<file path="src/rtl/goa_bridge_pkg.sv">
// Shared types and pin-map constants for the GOA pin bridge.
// Byte-count helper is used to size the serial shift registers.
package goa_bridge_pkg;

  typedef enum logic [2:0] {
    IDLE,
    ADDR,
    WDATA,
    WR_ISSUE,
    RD_ISSUE,
    READ_WAIT,
    RESP,
    ERROR
  } state_t;

  localparam int UIO_VALID      = 0;
  localparam int UIO_ACK        = 1;
  localparam int UIO_ABORT      = 2;
  localparam int UIO_READY      = 1;
  localparam int UIO_RESP_VALID = 2;
  localparam int UIO_ERROR      = 3;

  localparam logic [7:0] UIO_OE_MASK   = 8'h0E;
  localparam int         CMD_WRITE_BIT = 7;

  function automatic int bytes_for(input int bits);
    return (bits + 7) / 8;
  endfunction

endpackage

</file>
<file path="src/rtl/goa_sync_edge.sv">
// Multi-flop synchroniser for an asynchronous host pin followed by a
// rising-edge detector; rise is a one-cycle pulse in the clk domain.
module goa_sync_edge #(
  parameter int STAGES = 2
) (
  input  logic clk,
  input  logic rst_n,
  input  logic d,
  output logic rise
);

  logic [STAGES-1:0] sync_q;
  logic              last_q;

  always_ff @(posedge clk or negedge rst_n) begin
    if (!rst_n) begin
      sync_q <= '0;
      last_q <= 1'b0;
    end else begin
      sync_q <= {sync_q[STAGES-2:0], d};
      last_q <= sync_q[STAGES-1];
    end
  end

  assign rise = sync_q[STAGES-1] & ~last_q;

endmodule

</file>
<file path="src/rtl/goa_pin_bridge.sv">
// Byte-serial bridge from the TinyTapeout pin set to a wide register port.
// Host frames: command byte, address bytes, (write data bytes); MSB byte first.
module goa_pin_bridge
  import goa_bridge_pkg::*;
#(
  parameter int ADDR_WIDTH     = 8,
  parameter int DATA_WIDTH     = 32,
  parameter int SYNC_STAGES    = 2,
  parameter int TIMEOUT_CYCLES = 255
) (
  input  logic                  clk,
  input  logic                  rst_n,
  input  logic [7:0]            ui_in,
  input  logic [7:0]            uio_in,
  output logic [7:0]            uo_out,
  output logic [7:0]            uio_out,
  output logic [7:0]            uio_oe,
  output logic [ADDR_WIDTH-1:0] reg_addr,
  output logic [DATA_WIDTH-1:0] reg_wdata,
  output logic                  reg_wen,
  output logic                  reg_ren,
  input  logic [DATA_WIDTH-1:0] reg_rdata,
  input  logic                  reg_rvalid
);

  localparam int AB   = bytes_for(ADDR_WIDTH);
  localparam int DB   = bytes_for(DATA_WIDTH);
  localparam int ABW  = AB * 8;
  localparam int DBW  = DB * 8;
  localparam int TO_W = $clog2(TIMEOUT_CYCLES + 1);

  state_t          state;
  logic [3:0]      byte_cnt;
  logic [TO_W-1:0] to_cnt;
  logic [ABW-1:0]  addr_sr;
  logic [DBW-1:0]  wdata_sr;
  logic [DBW-1:0]  rdata_sr;
  logic [DBW-1:0]  rdata_ext;
  logic [DBW-1:0]  rdata_next;
  logic [7:0]      uo_byte;
  logic            is_write;
  logic            ready;
  logic            resp_valid;
  logic            error;

  logic valid_rise;
  logic ack_rise;
  logic abort_rise;
  logic accept;
  logic unused_uio;

  goa_sync_edge #(.STAGES(SYNC_STAGES)) u_sync_valid (
    .clk(clk), .rst_n(rst_n), .d(uio_in[UIO_VALID]), .rise(valid_rise)
  );
  goa_sync_edge #(.STAGES(SYNC_STAGES)) u_sync_ack (
    .clk(clk), .rst_n(rst_n), .d(uio_in[UIO_ACK]), .rise(ack_rise)
  );
  goa_sync_edge #(.STAGES(SYNC_STAGES)) u_sync_abort (
    .clk(clk), .rst_n(rst_n), .d(uio_in[UIO_ABORT]), .rise(abort_rise)
  );

  assign unused_uio = ^uio_in[7:3];
  assign accept     = valid_rise & ready;
  assign rdata_ext  = DBW'(reg_rdata);
  assign rdata_next = rdata_sr << 8;

  function automatic logic [ABW-1:0] shift_addr(input logic [ABW-1:0] cur,
                                                input logic [7:0] b);
    logic [ABW-1:0] t;
    t      = cur << 8;
    t[7:0] = b;
    return t;
  endfunction

  function automatic logic [DBW-1:0] shift_data(input logic [DBW-1:0] cur,
                                                input logic [7:0] b);
    logic [DBW-1:0] t;
    t      = cur << 8;
    t[7:0] = b;
    return t;
  endfunction

  always_ff @(posedge clk or negedge rst_n) begin
    if (!rst_n) begin
      state      <= IDLE;
      byte_cnt   <= '0;
      to_cnt     <= '0;
      addr_sr    <= '0;
      wdata_sr   <= '0;
      rdata_sr   <= '0;
      uo_byte    <= '0;
      is_write   <= 1'b0;
      ready      <= 1'b0;
      resp_valid <= 1'b0;
      error      <= 1'b0;
      reg_wen    <= 1'b0;
      reg_ren    <= 1'b0;
    end else begin
      reg_wen <= 1'b0;
      reg_ren <= 1'b0;
      if (abort_rise) begin
        // Abort beats everything, including a byte strobe in the same cycle.
        state      <= IDLE;
        byte_cnt   <= '0;
        uo_byte    <= '0;
        ready      <= 1'b1;
        resp_valid <= 1'b0;
        error      <= 1'b0;
      end else begin
        case (state)
          IDLE: begin
            ready <= 1'b1;
            if (accept) begin
              if (ui_in[6:0] != 7'd0) begin
                state <= ERROR;
                ready <= 1'b0;
                error <= 1'b1;
              end else begin
                is_write <= ui_in[CMD_WRITE_BIT];
                byte_cnt <= '0;
                state    <= ADDR;
              end
            end
          end
          ADDR: begin
            if (accept) begin
              addr_sr <= shift_addr(addr_sr, ui_in);
              if (byte_cnt == 4'(AB - 1)) begin
                byte_cnt <= '0;
                if (is_write) begin
                  state <= WDATA;
                end else begin
                  state <= RD_ISSUE;
                  ready <= 1'b0;
                end
              end else begin
                byte_cnt <= byte_cnt + 4'd1;
              end
            end
          end
          WDATA: begin
            if (accept) begin
              wdata_sr <= shift_data(wdata_sr, ui_in);
              if (byte_cnt == 4'(DB - 1)) begin
                byte_cnt <= '0;
                state    <= WR_ISSUE;
                ready    <= 1'b0;
              end else begin
                byte_cnt <= byte_cnt + 4'd1;
              end
            end
          end
          WR_ISSUE: begin
            reg_wen <= 1'b1;
            state   <= IDLE;
            ready   <= 1'b1;
          end
          RD_ISSUE: begin
            reg_ren <= 1'b1;
            to_cnt  <= '0;
            state   <= READ_WAIT;
          end
          READ_WAIT: begin
            // The first cycle here coincides with the reg_ren pulse.
            if (reg_rvalid) begin
              rdata_sr   <= rdata_ext;
              uo_byte    <= rdata_ext[DBW-1 -: 8];
              resp_valid <= 1'b1;
              byte_cnt   <= '0;
              state      <= RESP;
            end else if (to_cnt == TO_W'(TIMEOUT_CYCLES - 1)) begin
              error <= 1'b1;
              state <= ERROR;
            end else begin
              to_cnt <= to_cnt + 1'b1;
            end
          end
          RESP: begin
            if (ack_rise) begin
              if (byte_cnt == 4'(DB - 1)) begin
                state      <= IDLE;
                resp_valid <= 1'b0;
                uo_byte    <= '0;
                ready      <= 1'b1;
              end else begin
                byte_cnt <= byte_cnt + 4'd1;
                rdata_sr <= rdata_next;
                uo_byte  <= rdata_next[DBW-1 -: 8];
              end
            end
          end
          ERROR: begin
            error <= 1'b1;
            ready <= 1'b0;
          end
          default: begin
            state <= IDLE;
          end
        endcase
      end
    end
  end

  assign reg_addr  = addr_sr[ADDR_WIDTH-1:0];
  assign reg_wdata = wdata_sr[DATA_WIDTH-1:0];
  assign uo_out    = uo_byte;
  assign uio_oe    = UIO_OE_MASK;

  always_comb begin
    uio_out                 = 8'h00;
    uio_out[UIO_READY]      = ready;
    uio_out[UIO_RESP_VALID] = resp_valid;
    uio_out[UIO_ERROR]      = error;
  end

endmodule

</file>
<file path="config.mk">
export PLATFORM = asap7
export DESIGN_NAME = goa_pin_bridge
export DESIGN_NICKNAME = d
export VERILOG_FILES = /design/src/rtl/goa_bridge_pkg.sv /design/src/rtl/goa_sync_edge.sv /design/src/rtl/goa_pin_bridge.sv
export SDC_FILE = /design/constraint.sdc
export NUM_CORES = 1
export LEC_CHECK = 0
export BUFFER_PORTS_ARGS = -buffer_cell BUFx2_ASAP7_75t_R
export CAP_MARGIN = 20
export CORE_MARGIN = 1.5
export CORE_UTILIZATION = 51
export CORNER = WC
export DETAILED_ROUTE_END_ITERATION = 8
export PLACE_DENSITY_LB_ADDON = 0.15
export SKIP_LAST_GASP = 1
export SLEW_MARGIN = 20
export SYNTH_ARGS = -nofsm -noshare
export SYNTH_HDL_FRONTEND = slang
export SYNTH_SLANG_ARGS = --single-unit
</file>
<file path="constraint.sdc">
# times in ps, capacitances in fF
create_clock -name clk -period 425 [get_ports clk]
set_input_delay 21.25 -clock clk [delete_from_list [all_inputs] [get_ports clk]]
set_output_delay 21.25 -clock clk [all_outputs]
set_load 0.5 [all_outputs]
</file>
==> summary.md <==
| Metric | Value |
|---|---|
| Pre-CTS WS | -43.50 ps |
| Vias | ~6000 |
| TritonCTS clock tree | built |
| First-pass GRT wire length | around 2600 µm |
| Total Nets Final | about 900 |
| MaxCap Viol Count | 0 |
| Post-DP Area | ~92 µm² |
| Util after Layout | between 70 and 80% |
| Share of cells above drive strength 1 | 42.41% |
| Vias in the first global route | between 5000 and 6000 |
| Distinct cells, synth | 37 |
| Cell Area, Synth | about 76 µm² |
| Routed wl M4 | ~150 µm |
| Peak VDD IR | ~2.7 mV |
| Worst path cell trace | BUFx4f > AND3x1 > OAI21x1 > NOR3x2 > OA211x2 > AOI21x1 |
| Final-report hold violation count | 0 |
| Syn Inst Count | 532 |
| Commonest cells after routing, fill and taps aside | BUFx2 (203), TIEHIx1 (105), DFFASRHQNx1 (102), INVx1 (85), NAND2x1 (60) |
| Max Clock Freq | roughly 2.2 GHz |
| Max_slew headroom | roughly 64% |
| Sink Count | slightly above 100 |
| Largest area contributor in the netlist | DFFASRHQNx1 |
| Hold Crit Class | in -> reg |
| Synthesis-to-layout area growth | 33.62% |
| Boundary Pins | between 100 and 150 |
| Grt ovf | 0 |
| RePlAce Congestion | about 0.57 |
| H-tree depth | 3 |
| Clk_skew | approximately 6.3 ps |
| Pwr/cell area | between 9000 and 10000 nW/µm² |
| Initial Utilization | between 50% and 60% |
| Max Slew Vio Count | 0 |
| Failing checks | negative setup slack |
| Crit path buffers/inverters | 1 |
| Slowest stage delay, CP | ~110 ps |
| Worst setup SP type | flop |
| Flop and latch count out of synthesis | between 100 and 150 |
| # diodes | 0 |
| GRT Overall Usage | approximately 8.5% |
| Clk Latency, worst-skew pair | between 90 and 100 ps |
| Hpwl dp | approximately 1100 µm |
| Antenna-violating nets left | 0 |
| Worst Path Arrival | ~500 ps |
| First-pass DRT Iterations | 4 |
| FILL cells | 781 |
| Final period util | 104.7% |
| Slowest cell on the critical path | DFFASRHQNx1 |
| Initial DRC count | 199 |
| Die H | roughly 15 µm |
| Commonest non-fill, non-tap cell in the layout | BUFx2 |
| Cts bufs inserted | 9 |
| Period minus WS final | ~450 ps |
| # rows | between 40 and 50 |
| Worst slew pin tran | between 100 and 150 ps |
| Wire per inst | roughly 1.7 µm |
| Top post-synthesis cells by area | DFFASRHQNx1 (51%), NAND2x1 (7.0%), OA21x2 (6.1%), INVx1 (5.0%), AO21x1 (3.6%) |
| Family with the most delay on the worst path | compound AO/OA/AOI/OAI gates |
| DR vias/cell | roughly 6.3 |
| Clk slew on worst S/H paths | just over 40 ps |
| Largest net degree at the start of global routing | 43 |
| Max Root-Sink Buffers | 2 |
| Area share of the largest cell type after synthesis | about half |
| Setup TNS | -397.4 ps |
| Status | finished, violations left |
| Kind of critical path | reg -> reg |
| Sequential share of the synthesized area | between 50 and 60% |
| DIE AREA | 231.0 µm² |
| IO Port Bufs | just under 100 |
| Die extent in x | roughly 15 µm |
| Crit path setup slack, layout | -20.12 ps |
| Worst Path Required | ~490 ps |
| Synthesis Warnings | 1 |
| Pleak | around 1.0 µW |
| RSZ-0062 raised after global routing | yes |
| Avg Cell Area, Syn | 0.1427 µm² |
| Async SR Flop Fraction | 100.0% |
| Synth Flop Type | DFFASRHQNx1 |
| M3 WL | about 810 µm |
| DR DRC count | 0 |
| Worst Path Max Fanout | 14 |
| Nature of the critical path endpoint | flop |
| CTS root buffer | BUFx4 |
| M2 WL | roughly 580 µm |
| Total wire length | 1617 µm |
| Core footprint | 144.3 µm² |
| Design area | 101.4 µm² |
| Final Setup Violations | 35 |
[report_power, final]
part / switching [µW] / total, µW / leakage, µW / internal (µW)
sequential: 52.3 / 381 / 0.241 / 329
combinational: 186 / 419 / 0.770 / 233
clock: 69.3 / 123 / 0.0295 / 53.7
[Yosys cell counts, types with 2 or more instances]
| library cell | count |
|---|---|
| INVx1 | 87 |
| AND5x1 | 2 |
| DFFASRHQNx1 | 102 |
| NOR2x1 | 9 |
| AO32x1 | 10 |
| OR3x1 | 9 |
| BUFx3 | 6 |
| AND2x2 | 22 |
| AOI21x1 | 19 |
| OAI22x1 | 4 |
| NOR3x1 | 2 |
| OAI21x1 | 5 |
| BUFx2 | 35 |
| AND4x1 | 3 |
| AO21x1 | 31 |
| NAND2x1 | 61 |
| OA211x2 | 23 |
| XNOR2x2 | 3 |
| OR4x1 | 9 |
| XOR2x2 | 2 |
| AND3x1 | 27 |
| OR2x2 | 2 |
| OA21x2 | 45 |
[per-stage QoR]
step | std cells | hold slack [ps] | power, µW
detailed placement | 835 | 28.18 | 773.7
global route | 944 | 0.07391 | 962.9
global placement | 835 | 28.22 | 769.8
finish | 944 | 6.170 | 923.9
floorplan | 645 | -6.998 | 660.3
CTS | 932 | 1.688 | 918.5
[cells by family (layout without fill, tap and decap cells)]
logic type | Yosys count | in the layout | share of synthesized area [%]
other cells | 2 | 115 | 0.1153
flops | 102 | 102 | 50.94
simple gates | 150 | 151 | 18.02
compound gates | 142 | 142 | 20.25
xor+xnor | 6 | 6 | 1.287
buf+inv | 130 | 340 | 9.393
[layout make-up]
class                   count  area [µm²]  share of cell area [%]
flip-flops and latches    102       38.67                   38.13
multi-input cells         299       30.68                   30.25
repair buffers            236       18.76                   18.50
tie cells                 115       5.030                   4.960
inverters                  88       3.937                   3.882
well taps                  88       2.566                   2.530
clock buffers              13       1.545                   1.524
clock inverters             2      0.1750                  0.1725
repair inverters            1     0.05832                 0.05750
[state kept, by name, summed over array words and instances (netlist names), 2 cells and up]
signal	flops
u_sync_valid.sync_q	2
u_sync_abort.sync_q	2
u_sync_ack.sync_q	2
rdata_sr	24
byte_cnt	4
reg_wdata	32
state	3
to_cnt	8
uo_out	8
reg_addr	8
[worst paths after layout]
kind                                              from                endpoint  slack (ps)  cells past startpoint
max in group asynchronous                        rst_n           reg_wdata[11]         369                      4
worst max register to register                state[1]            rdata_sr[14]         -20                      6
worst min-delay path                          ui_in[2]            reg_wdata[2]           6                      4
worst max-delay path                          state[1]            rdata_sr[14]         -20                      6
min in group asynchronous                        rst_n           reg_wdata[23]           8                      4
worst min register to register  u_sync_valid.sync_q[0]  u_sync_valid.sync_q[1]          63                      1
[tightest hold or removal path, stage by stage]
cell	delay, ps
BUFx2	23
BUFx2	29
AND2x2	30
AO21x1	26
[timing repair]
action,CTS,global route
endpoints found under the hold margin,95,4
hold buffers,72,4
gates cloned,1,2
pin swaps,6,14
setup buffers,9,7
setup endpoints to repair,43,36
[layer usage]
metal / GRT usage, % / up-vias / share of wire (%)
M1: - / 2256 / -
M2: 18.59 / 3205 / 36
M3: 17.79 / 382 / 50
M4: 2.138 / 74 / 9.3
M5: 2.977 / 2 / 4.8
M6: 0 / 0 / 0
M7: 0 / - / 0
Note: power is estimated with default switching activity, not from simulation.
